<file path="src/rtl/multicycle_control_pkg.sv">
// Shared definitions for the multicycle MIPS control FSM and the ALU control decoder.
// CTRL_BNE_EN adds the BRANCHNE state and makes the BNE opcode legal.
package multicycle_control_pkg;

  localparam int unsigned STATE_W  = 4;
  localparam int unsigned OPCODE_W = 6;
  localparam int unsigned ALUOP_W  = 3;
  localparam int unsigned SEL_W    = 2;

  // Instruction opcodes (instruction[31:26])
  localparam logic [OPCODE_W-1:0] R_TYPE = 6'b000000;
  localparam logic [OPCODE_W-1:0] LW     = 6'b100011;
  localparam logic [OPCODE_W-1:0] SW     = 6'b101011;
  localparam logic [OPCODE_W-1:0] BEQ    = 6'b000100;
  localparam logic [OPCODE_W-1:0] BNE    = 6'b000101;
  localparam logic [OPCODE_W-1:0] ADDI   = 6'b001000;
  localparam logic [OPCODE_W-1:0] ORI    = 6'b001101;
  localparam logic [OPCODE_W-1:0] J      = 6'b000010;

  // ALUOp codes; the ALU control decoder decodes these same values
  localparam logic [ALUOP_W-1:0] ALUOP_RTYPE = 3'b111;
  localparam logic [ALUOP_W-1:0] ALUOP_ADDI  = 3'b110;
  localparam logic [ALUOP_W-1:0] ALUOP_ORI   = 3'b101;
  localparam logic [ALUOP_W-1:0] ALUOP_ADD   = 3'b100;
  localparam logic [ALUOP_W-1:0] ALUOP_SUB   = 3'b011;

  localparam logic [SEL_W-1:0] SRCB_REGB     = 2'b00;
  localparam logic [SEL_W-1:0] SRCB_FOUR     = 2'b01;
  localparam logic [SEL_W-1:0] SRCB_IMM      = 2'b10;
  localparam logic [SEL_W-1:0] SRCB_IMM_SHL2 = 2'b11;

  localparam logic [SEL_W-1:0] PCSRC_ALU    = 2'b00;
  localparam logic [SEL_W-1:0] PCSRC_ALUOUT = 2'b01;
  localparam logic [SEL_W-1:0] PCSRC_JUMP   = 2'b10;

  typedef enum logic [STATE_W-1:0] {
    IDLE     = 4'd0,
    FETCH    = 4'd1,
    DECODE   = 4'd2,
    MEMADR   = 4'd3,
    MEMRD    = 4'd4,
    MEMWB    = 4'd5,
    MEMWR    = 4'd6,
    EXEC     = 4'd7,
    ALUWB    = 4'd8,
    BRANCH   = 4'd9,
    ADDIEX   = 4'd10,
    ORIEX    = 4'd11,
    IMMWB    = 4'd12,
`ifdef CTRL_BNE_EN
    BRANCHNE = 4'd14,
`endif
    JUMP     = 4'd13
  } state_t;

  // Full datapath control vector for one cycle
  typedef struct packed {
    logic               pc_write;
    logic               pc_write_cond;
`ifdef CTRL_BNE_EN
    logic               pc_write_cond_ne;
`endif
    logic               iord;
    logic               mem_read;
    logic               mem_write;
    logic               ir_write;
    logic               mem_to_reg;
    logic               reg_dst;
    logic               reg_write;
    logic               alu_src_a;
    logic [SEL_W-1:0]   alu_src_b;
    logic [SEL_W-1:0]   pc_source;
    logic [ALUOP_W-1:0] alu_op;
    logic               illegal_op;
    logic               instr_done;
  } ctrl_t;

  function automatic logic opcode_supported(input logic [OPCODE_W-1:0] op);
    logic ok;
    ok = (op == R_TYPE) || (op == LW) || (op == SW) || (op == BEQ) ||
         (op == ADDI) || (op == ORI) || (op == J);
`ifdef CTRL_BNE_EN
    ok = ok || (op == BNE);
`endif
    return ok;
  endfunction

endpackage

</file>
<file path="src/rtl/multicycle_control_if.sv">
// Control bus between the multicycle control FSM (master) and the datapath (slave).
// CTRL_BNE_EN adds PCWriteCondNe.
interface multicycle_control_if
  import multicycle_control_pkg::*;
#(
  parameter int unsigned STATE_WIDTH = STATE_W
) ();

  logic [OPCODE_W-1:0]    Opcode;
  logic                   MemReady;
  logic                   PCWrite;
  logic                   PCWriteCond;
`ifdef CTRL_BNE_EN
  logic                   PCWriteCondNe;
`endif
  logic                   IorD;
  logic                   MemRead;
  logic                   MemWrite;
  logic                   IRWrite;
  logic                   MemtoReg;
  logic                   RegDst;
  logic                   RegWrite;
  logic                   ALUSrcA;
  logic [SEL_W-1:0]       ALUSrcB;
  logic [SEL_W-1:0]       PCSource;
  logic [ALUOP_W-1:0]     ALUOp;
  logic                   IllegalOp;
  logic                   InstrDone;
  logic [STATE_WIDTH-1:0] State;

  modport master (
    input  Opcode, MemReady,
    output PCWrite, PCWriteCond,
`ifdef CTRL_BNE_EN
    output PCWriteCondNe,
`endif
    output IorD, MemRead, MemWrite, IRWrite, MemtoReg, RegDst, RegWrite,
    output ALUSrcA, ALUSrcB, PCSource, ALUOp, IllegalOp, InstrDone, State
  );

  modport slave (
    output Opcode, MemReady,
    input  PCWrite, PCWriteCond,
`ifdef CTRL_BNE_EN
    input  PCWriteCondNe,
`endif
    input  IorD, MemRead, MemWrite, IRWrite, MemtoReg, RegDst, RegWrite,
    input  ALUSrcA, ALUSrcB, PCSource, ALUOp, IllegalOp, InstrDone, State
  );

endinterface

</file>
<file path="src/rtl/multicycle_control_output_decode.sv">
// Combinational state (+MemReady, +Opcode in DECODE) to control-vector table.
// CTRL_BNE_EN adds the BRANCHNE row.
module multicycle_control_output_decode
  import multicycle_control_pkg::*;
(
  input  state_t              state,
  input  logic                mem_ready,
  input  logic [OPCODE_W-1:0] opcode,
  output ctrl_t               ctrl
);

  always_comb begin
    ctrl = '0;
    case (state)
      FETCH: begin
        ctrl.mem_read  = 1'b1;
        ctrl.alu_src_b = SRCB_FOUR;
        ctrl.alu_op    = ALUOP_ADD;
        ctrl.pc_source = PCSRC_ALU;
        // IR and PC only load in the cycle memory actually returns the word
        ctrl.ir_write  = mem_ready;
        ctrl.pc_write  = mem_ready;
      end
      DECODE: begin
        ctrl.alu_src_b  = SRCB_IMM_SHL2;
        ctrl.alu_op     = ALUOP_ADD;
        ctrl.illegal_op = ~opcode_supported(opcode);
      end
      MEMADR: begin
        ctrl.alu_src_a = 1'b1;
        ctrl.alu_src_b = SRCB_IMM;
        ctrl.alu_op    = ALUOP_ADD;
      end
      MEMRD: begin
        ctrl.mem_read = 1'b1;
        ctrl.iord     = 1'b1;
      end
      MEMWB: begin
        ctrl.reg_write  = 1'b1;
        ctrl.mem_to_reg = 1'b1;
        ctrl.instr_done = 1'b1;
      end
      MEMWR: begin
        ctrl.mem_write  = 1'b1;
        ctrl.iord       = 1'b1;
        ctrl.instr_done = mem_ready;
      end
      EXEC: begin
        ctrl.alu_src_a = 1'b1;
        ctrl.alu_src_b = SRCB_REGB;
        ctrl.alu_op    = ALUOP_RTYPE;
      end
      ALUWB: begin
        ctrl.reg_dst    = 1'b1;
        ctrl.reg_write  = 1'b1;
        ctrl.instr_done = 1'b1;
      end
      BRANCH: begin
        ctrl.alu_src_a     = 1'b1;
        ctrl.alu_op        = ALUOP_SUB;
        ctrl.pc_write_cond = 1'b1;
        ctrl.pc_source     = PCSRC_ALUOUT;
        ctrl.instr_done    = 1'b1;
      end
`ifdef CTRL_BNE_EN
      BRANCHNE: begin
        ctrl.alu_src_a        = 1'b1;
        ctrl.alu_op           = ALUOP_SUB;
        ctrl.pc_write_cond_ne = 1'b1;
        ctrl.pc_source        = PCSRC_ALUOUT;
        ctrl.instr_done       = 1'b1;
      end
`endif
      ADDIEX: begin
        ctrl.alu_src_a = 1'b1;
        ctrl.alu_src_b = SRCB_IMM;
        ctrl.alu_op    = ALUOP_ADDI;
      end
      ORIEX: begin
        ctrl.alu_src_a = 1'b1;
        ctrl.alu_src_b = SRCB_IMM;
        ctrl.alu_op    = ALUOP_ORI;
      end
      IMMWB: begin
        ctrl.reg_write  = 1'b1;
        ctrl.instr_done = 1'b1;
      end
      JUMP: begin
        ctrl.pc_write   = 1'b1;
        ctrl.pc_source  = PCSRC_JUMP;
        ctrl.instr_done = 1'b1;
      end
      default: ;
    endcase
  end

endmodule

</file>
<file path="src/rtl/multicycle_control.sv">
// Main control FSM of the multicycle MIPS datapath: state register and next-state logic.
// Define CTRL_BNE_EN to add BNE support (BRANCHNE state, PCWriteCondNe output).
module multicycle_control
  import multicycle_control_pkg::*;
#(
  parameter int unsigned STATE_WIDTH = STATE_W
) (
  input  logic                 clk,
  input  logic                 reset,
  multicycle_control_if.master bus
);

  state_t state;
  state_t state_nxt;
  ctrl_t  ctrl;

  always_ff @(posedge clk or negedge reset) begin
    if (!reset) state <= IDLE;
    else        state <= state_nxt;
  end

  // Next state; unknown encodings fall back to FETCH
  always_comb begin
    state_nxt = FETCH;
    case (state)
      IDLE:   state_nxt = FETCH;
      FETCH:  state_nxt = bus.MemReady ? DECODE : FETCH;
      DECODE: begin
        case (bus.Opcode)
          R_TYPE:  state_nxt = EXEC;
          LW, SW:  state_nxt = MEMADR;
          BEQ:     state_nxt = BRANCH;
          ADDI:    state_nxt = ADDIEX;
          ORI:     state_nxt = ORIEX;
          J:       state_nxt = JUMP;
`ifdef CTRL_BNE_EN
          BNE:     state_nxt = BRANCHNE;
`endif
          default: state_nxt = FETCH;
        endcase
      end
      MEMADR: state_nxt = (bus.Opcode == LW) ? MEMRD : MEMWR;
      MEMRD:  state_nxt = bus.MemReady ? MEMWB : MEMRD;
      MEMWB:  state_nxt = FETCH;
      MEMWR:  state_nxt = bus.MemReady ? FETCH : MEMWR;
      EXEC:   state_nxt = ALUWB;
      ALUWB:  state_nxt = FETCH;
      BRANCH: state_nxt = FETCH;
`ifdef CTRL_BNE_EN
      BRANCHNE: state_nxt = FETCH;
`endif
      ADDIEX: state_nxt = IMMWB;
      ORIEX:  state_nxt = IMMWB;
      IMMWB:  state_nxt = FETCH;
      JUMP:   state_nxt = FETCH;
      default: state_nxt = FETCH;
    endcase
  end

  multicycle_control_output_decode u_control_output_decode (
    .state     (state),
    .mem_ready (bus.MemReady),
    .opcode    (bus.Opcode),
    .ctrl      (ctrl)
  );

  assign bus.PCWrite       = ctrl.pc_write;
  assign bus.PCWriteCond   = ctrl.pc_write_cond;
`ifdef CTRL_BNE_EN
  assign bus.PCWriteCondNe = ctrl.pc_write_cond_ne;
`endif
  assign bus.IorD          = ctrl.iord;
  assign bus.MemRead       = ctrl.mem_read;
  assign bus.MemWrite      = ctrl.mem_write;
  assign bus.IRWrite       = ctrl.ir_write;
  assign bus.MemtoReg      = ctrl.mem_to_reg;
  assign bus.RegDst        = ctrl.reg_dst;
  assign bus.RegWrite      = ctrl.reg_write;
  assign bus.ALUSrcA       = ctrl.alu_src_a;
  assign bus.ALUSrcB       = ctrl.alu_src_b;
  assign bus.PCSource      = ctrl.pc_source;
  assign bus.ALUOp         = ctrl.alu_op;
  assign bus.IllegalOp     = ctrl.illegal_op;
  assign bus.InstrDone     = ctrl.instr_done;
  assign bus.State         = STATE_WIDTH'(state);

endmodule

</file>
<file path="src/flat_wrapper.sv">
// flat-port wrapper written by rule: the top's interface ports become plain ports
module multicycle_control_flat import multicycle_control_pkg::*;
#(
  parameter int unsigned STATE_WIDTH = STATE_W
)
  (clk, reset, bus_Opcode, bus_MemReady, bus_PCWrite, bus_PCWriteCond, bus_IorD, bus_MemRead, bus_MemWrite, bus_IRWrite, bus_MemtoReg, bus_RegDst, bus_RegWrite, bus_ALUSrcA, bus_ALUSrcB, bus_PCSource, bus_ALUOp, bus_IllegalOp, bus_InstrDone, bus_State);
  multicycle_control_if #(.STATE_WIDTH(STATE_WIDTH)) bus_i ();
  input  logic clk;
  input  logic reset;
  input wire logic [$bits(bus_i.Opcode)-1:0] bus_Opcode;
  input wire logic [$bits(bus_i.MemReady)-1:0] bus_MemReady;
  output wire logic [$bits(bus_i.PCWrite)-1:0] bus_PCWrite;
  output wire logic [$bits(bus_i.PCWriteCond)-1:0] bus_PCWriteCond;
  output wire logic [$bits(bus_i.IorD)-1:0] bus_IorD;
  output wire logic [$bits(bus_i.MemRead)-1:0] bus_MemRead;
  output wire logic [$bits(bus_i.MemWrite)-1:0] bus_MemWrite;
  output wire logic [$bits(bus_i.IRWrite)-1:0] bus_IRWrite;
  output wire logic [$bits(bus_i.MemtoReg)-1:0] bus_MemtoReg;
  output wire logic [$bits(bus_i.RegDst)-1:0] bus_RegDst;
  output wire logic [$bits(bus_i.RegWrite)-1:0] bus_RegWrite;
  output wire logic [$bits(bus_i.ALUSrcA)-1:0] bus_ALUSrcA;
  output wire logic [$bits(bus_i.ALUSrcB)-1:0] bus_ALUSrcB;
  output wire logic [$bits(bus_i.PCSource)-1:0] bus_PCSource;
  output wire logic [$bits(bus_i.ALUOp)-1:0] bus_ALUOp;
  output wire logic [$bits(bus_i.IllegalOp)-1:0] bus_IllegalOp;
  output wire logic [$bits(bus_i.InstrDone)-1:0] bus_InstrDone;
  output wire logic [$bits(bus_i.State)-1:0] bus_State;
  assign bus_i.Opcode = bus_Opcode;
  assign bus_i.MemReady = bus_MemReady;
  assign bus_PCWrite = bus_i.PCWrite;
  assign bus_PCWriteCond = bus_i.PCWriteCond;
  assign bus_IorD = bus_i.IorD;
  assign bus_MemRead = bus_i.MemRead;
  assign bus_MemWrite = bus_i.MemWrite;
  assign bus_IRWrite = bus_i.IRWrite;
  assign bus_MemtoReg = bus_i.MemtoReg;
  assign bus_RegDst = bus_i.RegDst;
  assign bus_RegWrite = bus_i.RegWrite;
  assign bus_ALUSrcA = bus_i.ALUSrcA;
  assign bus_ALUSrcB = bus_i.ALUSrcB;
  assign bus_PCSource = bus_i.PCSource;
  assign bus_ALUOp = bus_i.ALUOp;
  assign bus_IllegalOp = bus_i.IllegalOp;
  assign bus_InstrDone = bus_i.InstrDone;
  assign bus_State = bus_i.State;
  multicycle_control #(.STATE_WIDTH(STATE_WIDTH)) u_core (.clk(clk), .reset(reset), .bus(bus_i));
endmodule
</file>
<file path="config.mk">
export PLATFORM = asap7
export DESIGN_NAME = multicycle_control_flat
export DESIGN_NICKNAME = d
export VERILOG_FILES = /design/src/rtl/multicycle_control_pkg.sv /design/src/rtl/multicycle_control_if.sv /design/src/rtl/multicycle_control_output_decode.sv /design/src/rtl/multicycle_control.sv /design/src/flat_wrapper.sv
export SDC_FILE = /design/constraint.sdc
export NUM_CORES = 1
export LEC_CHECK = 0
export ABC_AREA = 1
export BUFFER_PORTS_ARGS = -buffer_cell BUFx2_ASAP7_75t_R
export CELL_PAD_IN_SITES_DETAIL_PLACEMENT = 1
export CELL_PAD_IN_SITES_GLOBAL_PLACEMENT = 1
export CORE_ASPECT_RATIO = 1.75
export CORE_MARGIN = 3
export CORE_UTILIZATION = 38
export CORNER = BC
export DETAILED_ROUTE_END_ITERATION = 8
export PLACE_DENSITY_LB_ADDON = 0.1
export SLEW_MARGIN = 5
export SYNTH_ARGS = -nofsm -noshare
export SYNTH_HDL_FRONTEND = slang
export SYNTH_SLANG_ARGS = --single-unit
</file>
<file path="constraint.sdc">
# times in ps, capacitances in fF
create_clock -name clk -period 233 [get_ports clk]
set_clock_uncertainty 10 [all_clocks]
set_input_delay 46.6 -clock clk [delete_from_list [all_inputs] [get_ports clk]]
set_output_delay 46.6 -clock clk [all_outputs]
set_load 5 [all_outputs]
</file>
==> results.sh, run 1 <==
export IMPL_core_sq_um=29.2
export IMPL_clk_path_buf_depth=2
export IMPL_wl_per_cell_microns=1.73
export IMPL_crit_path_top_delay_cell="DFFASRHQNx1"
export IMPL_cts_sinks=4
export IMPL_critPathMaxStageDelay_ps=44
export IMPL_synth_area_per_cell_sq_um=0.113
export IMPL_hold_viol=0
export IMPL_htreeDepth=1
export IMPL_leakage_nw=10.7
export IMPL_grt_pass1_wl_microns=506
export IMPL_status="finished clean"
export IMPL_vias=969
export IMPL_worst_slew_pin_slew_ps=40.8
export IMPL_grt_overflow_total=0
export IMPL_fmax_mhz=4400
export IMPL_end_kind="output port"
export IMPL_fin_cells=203
export IMPL_clock_root_buffer="BUFx2"
export IMPL_area_growth_pct=40.8
export IMPL_port_buffers=31
export IMPL_synth_adder_area_share_pct=0
export IMPL_largest_reg_flops=4
export IMPL_synthCells=106
export IMPL_drt_initial_drc_count=5
export IMPL_slew_viol_final=0
export IMPL_initial_core_util_pct=40.9
export IMPL_ant_nets=0
export IMPL_setup_viol=0
export IMPL_fin_nets=162
export IMPL_die_h_microns=13.4
export IMPL_drtPass1Iterations=3
export IMPL_fin_setup_tns_ps=0
export IMPL_yosys_warnings=1
export IMPL_crit_type="register to output port"
export IMPL_grt_max_degree=10
export IMPL_start_kind="register"
export IMPL_mostFrequentLayoutCell="BUFx2"
export IMPL_cts_tree="done"
export IMPL_synthXorXnorAreaFrac_pct=1.34
export IMPL_grtUsageTotal_pct=3.01
export IMPL_path_max_fanout=4
export IMPL_slew_headroom_pct=87.2
export IMPL_wl_m3_microns=201
export IMPL_total_power_mw=0.580
export IMPL_clkLatencyLatePin_ps=26
export IMPL_maxCapViolations=0
export IMPL_powerDensity_nw_per_um2=34500
export IMPL_num_antenna_cells=0
export IMPL_drc_errors=0
export IMPL_layout_common_cells="BUFx2, NAND2x1, NOR2x1, BUFx3, INVx1"
export IMPL_rsz0062_at_grt="false"
export IMPL_ctsHoldBuffers=0
export IMPL_arrival_ps=170
export IMPL_finalWirelength_microns=351
export IMPL_dr_wl_m4_microns=35
export IMPL_min_period_over_period_pct=97.5
export IMPL_synth_comb_area_leader="simple AND/OR/NAND/NOR gates"
export IMPL_wl_m2_microns=83
export IMPL_die_w_microns=10.2
export IMPL_synth_seq_area_share_pct=12.7
export IMPL_cp_cell_sequence="BUFx6f > NAND2x2 > INVx2 > NAND2x2 > NOR2x1 > AND2x2 > BUFx2"
export IMPL_dieArea_sq_um=137
export IMPL_gp_congestion=0.514
export IMPL_yosys_area_share_simple_pct=59.0
export IMPL_first_global_vias=1050
export IMPL_critPathRequiredTime_ps=176
export IMPL_vdd_drop_max_mv=7.74
export IMPL_ios=32
export IMPL_cts_made_buffers=3
export IMPL_vias_per_cell=4.77
export IMPL_hp_class="primary input to async pin"
export IMPL_synth_compound_area_share_pct=12.2
export IMPL_crit_path_frequent_cell="NAND2x2"
export IMPL_synth_distinct_cells=28
export IMPL_path_clk_slew_ps=8
export IMPL_drive_gt1_share_pct=49.0
export IMPL_synth_area_sq_um=11.9
export IMPL_dp_cells=191
export IMPL_num_rows=26
export IMPL_synth_seq_cells=4
export IMPL_hpwlAfterDp_microns=322
export IMPL_post_route_min_period_ps=227
==> layer usage <==
layer / part of all wire [%] / GRT usage [%] / vias to the layer above
M1: - / - / 411
M2: 24 / 3.23 / 497
M3: 57 / 7.65 / 43
M4: 10 / 1.51 / 18
M5: 8.5 / 2.01 / 0
M6: 0 / 0 / 0
M7: 0 / 0 / -
==> critical path, delay by kind of cell (launching register included) <==
family / cells / cell delay [ps]
flops: 1 / 44
simple gates: 4 / 50
buf+inv: 3 / 49
==> logic make-up (layout without fill, tap and decap cells) <==
group	after synthesis	in the layout
buffers and inverters	21	63
AO/OA/AOI/OAI	14	14
other	1	4
XOR/XNOR	1	1
AND/OR/NAND/NOR	65	65
flip-flops	4	4
==> cells in the mapped netlist <==
master,number,area [sq um]
INVx5,1,0.102
AND3x1,2,0.175
BUFx6f,2,0.292
AO221x1,1,0.146
NOR3x1,2,0.321
NAND3x1,5,0.802
AND2x2,3,0.262
AND2x4,1,0.146
TIEHIx1,1,0.0437
INVx4,1,0.0875
AND3x2,1,0.102
INVx6,2,0.233
BUFx2,1,0.0729
NAND2x1,19,1.66
INVx1,9,0.394
BUFx3,1,0.0875
DFFASRHQNx1,4,1.52
NOR2x1,18,1.57
INVx2,3,0.175
AO21x1,8,0.700
NOR2x2,7,1.02
OR4x1,1,0.102
BUFx12f,1,0.262
AOI22x1,1,0.146
XNOR2x2,1,0.160
NAND2x2,6,0.875
AOI21x1,1,0.117
OAI21x1,3,0.350
==> area by class of cell <==
| class | count | area, sq um |
|---|---|---|
| Multi-Input combinational cell | 80 | 8.72 |
| Tap cell | 52 | 1.52 |
| Inverter | 16 | 0.991 |
| Sequential cell | 4 | 1.52 |
| Timing Repair Buffer | 44 | 3.66 |
| Clock buffer | 3 | 0.219 |
| Tie cell | 4 | 0.175 |
| Fill cell | 274 | 12.4 |
==> path summary, 6_finish.rpt <==
kind	endpoint	slack (ps)	startpoint	cells after the start
worst min register to register	u_core.bus.State[3]$_DFF_PN0_	75	u_core.bus.State[3]$_DFF_PN0_	5
worst min-delay path	u_core.bus.State[2]$_DFF_PN0_	5	reset	1
worst max register to register	u_core.bus.State[1]$_DFF_PN0_	65	u_core.bus.State[1]$_DFF_PN0_	8
min in group clk	u_core.bus.State[2]$_DFF_PN0_	31	bus_Opcode[4]	3
worst max-delay path	bus_IllegalOp	6	u_core.bus.State[2]$_DFF_PN0_	7
max in group asynchronous	u_core.bus.State[1]$_DFF_PN0_	197	reset	1
==> stage by stage <==
step           cell area (sq um)  hold slack, ps  worst slack [ps]  utilization (%)
2_1_floorplan               12.1            19.7              27.2                -
3_3_place_gp                15.5            33.6              15.4             53.0
3_5_place_dp                15.5            34.1              13.9             53.0
4_1_cts                     16.2            4.71             0.974             55.3
5_1_grt                     16.8            4.06             0.446             57.5
6_report                    16.8            4.59              5.91             57.5
==> what timing repair did <==
| item | 4_1_cts | 5_1_grt |
|---|---|---|
| gates resized for setup | 4 | 4 |
| setup buffers | 3 | 6 |
| pin swaps | 0 | 3 |
| endpoints found under the hold margin | 0 | 0 |
| setup endpoints to repair | 6 | 5 |
==> report_power, final <==
part / leakage (nW) / internal [mW] / switching [mW]
Clock: 0.130 / 0.0169 / 0.0105
Sequential: 0.446 / 0.0385 / 0.00569
Combinational: 10.1 / 0.191 / 0.317
No activity file was read; power rests on OpenSTA's default activity.
==> run 2: changes to the inputs <==
Settings changed: ABC_AREA 1 to default, CORE_UTILIZATION 38 to 35.
==> run 2 against run 1 <==
Effect of this change: design area fell by 14%; largest cell class unchanged; combinational power fell by 15%; synthesized cell count fell by 10%; critical path depth fell by 1; die area fell by 3.7%; core utilization fell by 4.0 points; total power fell by 13%; critical endpoint unchanged; setup slack improved by 1.1 ps.
==> results.sh, run 2 <==
export IMPL_p_comb_share_pct=85.9
export IMPL_pre_cts_ws_ps=17.8
export IMPL_drc_errors=0
export IMPL_dp_cells=175
export IMPL_cts_tree="done"
export IMPL_vdd_drop_max_mv=7.30
export IMPL_drt_initial_drc_count=13
export IMPL_htreeDepth=1
export IMPL_gp_congestion=0.520
export IMPL_num_antenna_cells=0
export IMPL_yosys_top_cells_area="DFFASRHQNx1, AO21x1, NAND2x1, AND3x1, AND2x2"
export IMPL_swShare_pct=51.5
export IMPL_critPathMaxStageDelay_ps=41
export IMPL_slew_viol_final=0
export IMPL_cts_sinks=4
export IMPL_grt_max_degree=14
export IMPL_fin_setup_tns_ps=0
export IMPL_mostFrequentLayoutCell="BUFx2"
export IMPL_path_max_fanout=10
export IMPL_grt_overflow_total=0
export IMPL_power_frac_seq_pct=8.9
export IMPL_yosys_warnings=1
export IMPL_status="finished clean"
export IMPL_synth_area_per_cell_sq_um=0.107
export IMPL_synthCells=95
export IMPL_drtPass1Iterations=2
export IMPL_synth_area_sq_um=10.1
export IMPL_num_rows=25
export IMPL_synth_top_cells_by_count="AO21x1, NAND2x1, AND3x1"
export IMPL_cts_made_buffers=3
export IMPL_maxCapViolations=0
export IMPL_drive_gt1_share_pct=54.1
export IMPL_p_int_mw=0.246
export IMPL_core_sq_um=27.0
export IMPL_dieArea_sq_um=132
export IMPL_synth_seq_area_share_pct=14.9
export IMPL_fin_nets=144
export IMPL_finish_instance_area_sq_um=14.4
export IMPL_layout_common_cells="BUFx2, AO21x1, NAND2x1, BUFx3, AND3x1"
export IMPL_ctsHoldBuffers=0
export IMPL_crit_path_top_delay_cell="DFFASRHQNx1"
export IMPL_grt_pass1_wl_microns=530
export IMPL_synth_seq_cells=4
export IMPL_largest_reg_flops=4
export IMPL_crit_type="register to output port"
export IMPL_post_route_min_period_ps=226
export IMPL_total_power_mw=0.506
export IMPL_wl_per_cell_microns=1.87
export IMPL_fin_cells=183
export IMPL_cp_num_buf_inv=2
export IMPL_powerDensity_nw_per_um2=35000
export IMPL_crit_family="simple AND/OR/NAND/NOR gates"
export IMPL_finalWirelength_microns=342
export IMPL_slew_headroom_pct=89.8
export IMPL_worst_slew_pin_slew_ps=32.5
export IMPL_min_period_over_period_pct=97.0
export IMPL_cp_cell_sequence="BUFx6f > AND2x2 > AND3x1 > NAND2x1 > AOI21x1 > BUFx2"
export IMPL_arrival_ps=169
export IMPL_fill_cells=235
export IMPL_yosysTopAreaCellShare_pct=14.9
export IMPL_whs_ps=6.40
export IMPL_leakage_nw=9.31
export IMPL_area_growth_pct=42.4
export IMPL_final_core_util_pct=53.6
export IMPL_port_buffers=31
export IMPL_initial_core_util_pct=37.6
export IMPL_synth_most_common_cell="AO21x1"
export IMPL_hpwlAfterDp_microns=309
export IMPL_clk_path_buf_depth=2
export IMPL_clkLatencyLatePin_ps=25
export IMPL_synthFlopType="DFFASRHQNx1"
export IMPL_fmax_mhz=4420
export IMPL_net_switching_power_mw=0.261
export IMPL_hold_viol=0
export IMPL_end_kind="output port"
export IMPL_placed_area_sq_um=13.6
export IMPL_synth_top_cell_by_area="DFFASRHQNx1"
export IMPL_rsz0062_at_grt="false"
export IMPL_async_flop_share_pct=100
export IMPL_grtUsageTotal_pct=3.12
export IMPL_setup_viol=0
export IMPL_synth_distinct_cells=32
export IMPL_die_w_microns=10.1
export IMPL_ant_nets=0
export IMPL_clock_root_buffer="BUFx2"
export IMPL_ios=32
export IMPL_layout_setup_ws_ps=6.99
export IMPL_first_global_vias=1037
export IMPL_hp_class="primary input to async pin"
export IMPL_clkPwrFrac_pct=5.2
export IMPL_die_h_microns=13.1
export IMPL_start_kind="register"
export IMPL_vias=975
export IMPL_critPathRequiredTime_ps=176
export IMPL_vias_per_cell=5.33
export IMPL_path_clk_slew_ps=7
run 2: cell families after synthesis:
| group | synth area share, % |
|---|---|
| AOI/OAI and AO/OA | 21.7 |
| xor gates and xnor gates | 3.30 |
| adders and majority gates | 1.29 |
| buffers and inverters | 14.1 |
| DFF | 14.9 |
| other | 0.431 |
| and+or+nand+nor | 44.3 |
run 2: final cells by class:
type                            count  area, sq um  area share [%]
Clock buffer                        3        0.219            1.51
Tie cell                            4        0.175            1.21
Inverter                            9        0.452            3.13
Timing Repair Buffer               42         3.47            24.0
Tap cell                           50         1.46            10.1
Sequential cell                     4         1.52            10.5
Multi-Input combinational cell     71         7.16            49.5
run 2: timing repair:
item / 4_1_cts / 5_1_grt
setup buffers: 5 / 0
setup endpoints to repair: 6 / 1
resized for setup: 0 / 1
endpoints found under the hold margin: 0 / 0
run 2: worst paths after layout:
check | start | to | slack (ps) | cells after the start
min | reset | u_core.bus.State[3]$_DFF_PN0_ | 6 | 1
min in group clk | bus_Opcode[0] | u_core.bus.State[2]$_DFF_PN0_ | 49 | 4
min reg2reg | u_core.bus.State[3]$_DFF_PN0_ | u_core.bus.State[1]$_DFF_PN0_ | 52 | 2
max in group asynchronous | reset | u_core.bus.State[0]$_DFF_PN0_ | 197 | 1
max reg2reg | u_core.bus.State[0]$_DFF_PN0_ | u_core.bus.State[1]$_DFF_PN0_ | 75 | 6
max | u_core.bus.State[3]$_DFF_PN0_ | bus_IllegalOp | 7 | 6
run 2: metal layers:
layer	wire (microns)	up-vias	track usage (%)
M7	0	-	0
M6	0	0	0
M5	18	0	1.33
M4	32	14	1.39
M3	187	41	7.36
M2	103	524	4.80
M1	-	396	-
run 2: power groups by stage:
| stage | registers, mW | clock network (mW) | logic (mW) |
|---|---|---|---|
| detailed placement | 0.0640 | 0 | 0.396 |
| CTS | 0.0452 | 0.0265 | 0.442 |
| global placement | 0.0633 | 0 | 0.394 |
| finish | 0.0451 | 0.0263 | 0.435 |
| floorplan | 0.0489 | 0 | 0.308 |
| global route | 0.0459 | 0.0285 | 0.455 |
run 2: worst register-to-register path, stage by stage (launching register included):
cell         delay [ps]
DFFASRHQNx1          41
BUFx6f               16
INVx2                 7
BUFx3                15
OA211x2              28
AO21x1               14
AO32x1               21
==> run 3: changes to the inputs <==
Settings changed: CELL_PAD_IN_SITES_DETAIL_PLACEMENT 1 to default, CELL_PAD_IN_SITES_GLOBAL_PLACEMENT 1 to default, CORE_ASPECT_RATIO 1.75 to default, CORE_UTILIZATION 35 to 49, PLACE_DENSITY from default to 0.8, PLACE_DENSITY_LB_ADDON 0.1 to default, RECOVER_POWER from default to 100.
==> run 3 against run 2 <==
Effect of this change: via count up 5.5%; non-clock buffer count up 1; clock power about the same; maximum frequency down 2.8%; critical endpoint is now bus_ALUSrcB[0].
==> results.sh, run 3 (same netlist as run 2, synthesis figures left out) <==
export IMPL_vias=1029
export IMPL_die_h_microns=10.6
export IMPL_finalWirelength_microns=306
export IMPL_cts_sinks=4
export IMPL_die_w_microns=10.6
export IMPL_slew_headroom_pct=85.2
export IMPL_largest_reg_flops=4
export IMPL_ant_nets=0
export IMPL_status="finished clean"
export IMPL_critPathMaxStageDelay_ps=55
export IMPL_ios=32
export IMPL_fin_nets=145
export IMPL_maxCapViolations=0
export IMPL_cts_tree="done"
export IMPL_crit_type="register to output port"
export IMPL_fmax_mhz=4300
export IMPL_vias_per_cell=6.27
export IMPL_drtPass1Iterations=4
export IMPL_path_clk_slew_ps=7
export IMPL_r2r_end="u_core.bus.State[1]$_DFF_PN0_"
export IMPL_htreeDepth=1
export IMPL_grt_pass1_wl_microns=461
export IMPL_powerDensity_nw_per_um2=36600
export IMPL_port_buffers=31
export IMPL_clkLatencyLatePin_ps=25
export IMPL_critPathRequiredTime_ps=176
export IMPL_path_max_fanout=11
export IMPL_fin_cells=164
export IMPL_area_growth_pct=38.1
export IMPL_ff2ff_path_depth=6
export IMPL_fin_setup_tns_ps=0
export IMPL_crit_reg2reg_launch="u_core.bus.State[1]$_DFF_PN0_"
export IMPL_post_route_min_period_ps=233
export IMPL_num_antenna_cells=0
export IMPL_reg2reg_slack_ps=54
export IMPL_swShare_pct=51.3
export IMPL_slew_viol_final=0
export IMPL_net_switching_power_mw=0.263
export IMPL_initial_core_util_pct=55.9
export IMPL_gp_congestion=0.492
export IMPL_drc_errors=0
export IMPL_grtUsageTotal_pct=3.24
export IMPL_cp_num_buf_inv=2
export IMPL_worst_slew_pin_slew_ps=47.4
export IMPL_first_global_vias=949
export IMPL_power_frac_seq_pct=10.3
export IMPL_path_depth=4
export IMPL_clk_path_buf_depth=2
export IMPL_p_int_mw=0.250
export IMPL_cts_made_buffers=3
export IMPL_clock_root_buffer="BUFx2"
export IMPL_end_kind="output port"
export IMPL_hold_viol=0
export IMPL_drt_initial_drc_count=27
export IMPL_clkPwrFrac_pct=5.2
export IMPL_dieArea_sq_um=111
export IMPL_dp_cells=154
export IMPL_vdd_drop_max_mv=11.9
export IMPL_setup_viol=0
export IMPL_final_core_util_pct=77.2
export IMPL_drive_gt1_share_pct=54.5
export IMPL_crit_path_top_delay_cell="DFFASRHQNx1"
export IMPL_hp_class="primary input to async pin"
export IMPL_mostFrequentLayoutCell="BUFx2"
export IMPL_grt_max_degree=13
export IMPL_start_kind="register"
export IMPL_num_rows=15
export IMPL_wl_per_cell_microns=1.87
export IMPL_grt_overflow_total=0
export IMPL_rsz0062_at_grt="true"
export IMPL_arrival_ps=176
export IMPL_fill_cells=99
export IMPL_core_sq_um=18.2
export IMPL_cp_cell_sequence="BUFx3 > XOR2x2 > AND3x1 > BUFx2"
export IMPL_leakage_nw=9.52
export IMPL_crit_family="flip-flops"
export IMPL_p_comb_share_pct=84.5
export IMPL_min_period_over_period_pct=99.8
export IMPL_hpwlAfterDp_microns=251
export IMPL_layout_common_cells="BUFx2, AO21x1, BUFx3, NAND2x1, AND3x1"
run 3: changes by cell type in the layout (fill, tap and decap cells not counted), sizes merged:
cell	delta
BUF	+1
run 3: power groups by stage:
stage | clock network [mW] | registers, mW | logic, mW
final | 0.0265 | 0.0531 | 0.433
after global routing | 0.0276 | 0.0533 | 0.449
after CTS | 0.0265 | 0.0558 | 0.418
after detailed placement | 0 | 0.0620 | 0.385
after global placement | 0 | 0.0619 | 0.383
after floorplan | 0 | 0.0489 | 0.308
run 3: layer usage:
layer	GRT usage [%]	wire [microns]	up-vias
M7	0	0	-
M6	0	0	0
M5	1.78	27	0
M4	3.28	58	18
M3	5.87	134	76
M2	5.17	85	537
M1	-	-	398
run 3: through the flow:
step / worst slack, ps / hold slack [ps] / total power, mW / instance area [sq um]
CTS: 1.11 / 6.14 / 0.500 / 13.7
global placement: 22.9 / 33.5 / 0.445 / 12.9
floorplan: 24.6 / 19.7 / 0.357 / 10.3
global route: -1.34 / 5.66 / 0.530 / 14.0
finish: 0.427 / 6.01 / 0.513 / 14.0
detailed placement: 20.6 / 34.2 / 0.447 / 12.9
run 3: layout make-up:
| cell class | instances | area (sq um) | area share [%] |
|---|---|---|---|
| multi-input combinational | 71 | 7.22 | 51.5 |
| tie | 4 | 0.175 | 1.25 |
| timing repair buffer | 43 | 3.56 | 25.4 |
| inverter | 9 | 0.452 | 3.23 |
| sequential | 4 | 1.52 | 10.8 |
| clock buffer | 3 | 0.219 | 1.56 |
| tap | 30 | 0.875 | 6.24 |
run 3: repair_timing:
item,4_1_cts,5_1_grt
gates resized for setup,0,4
setup buffers,6,1
pin swaps,0,1
hold buffers,0,0
endpoints found under the setup margin,6,6
run 3: worst max path at each step:
stage / from / end
2_1_floorplan: u_core.bus.State[1]$_DFF_PN0_ / bus_PCSource[0]
3_3_place_gp: bus_Opcode[3] / bus_IllegalOp
3_5_place_dp: bus_Opcode[3] / bus_IllegalOp
4_1_cts: u_core.bus.State[2]$_DFF_PN0_ / bus_IllegalOp
5_1_grt: u_core.bus.State[1]$_DFF_PN0_ / bus_ALUSrcB[0]
6_report: u_core.bus.State[1]$_DFF_PN0_ / bus_ALUSrcB[0]
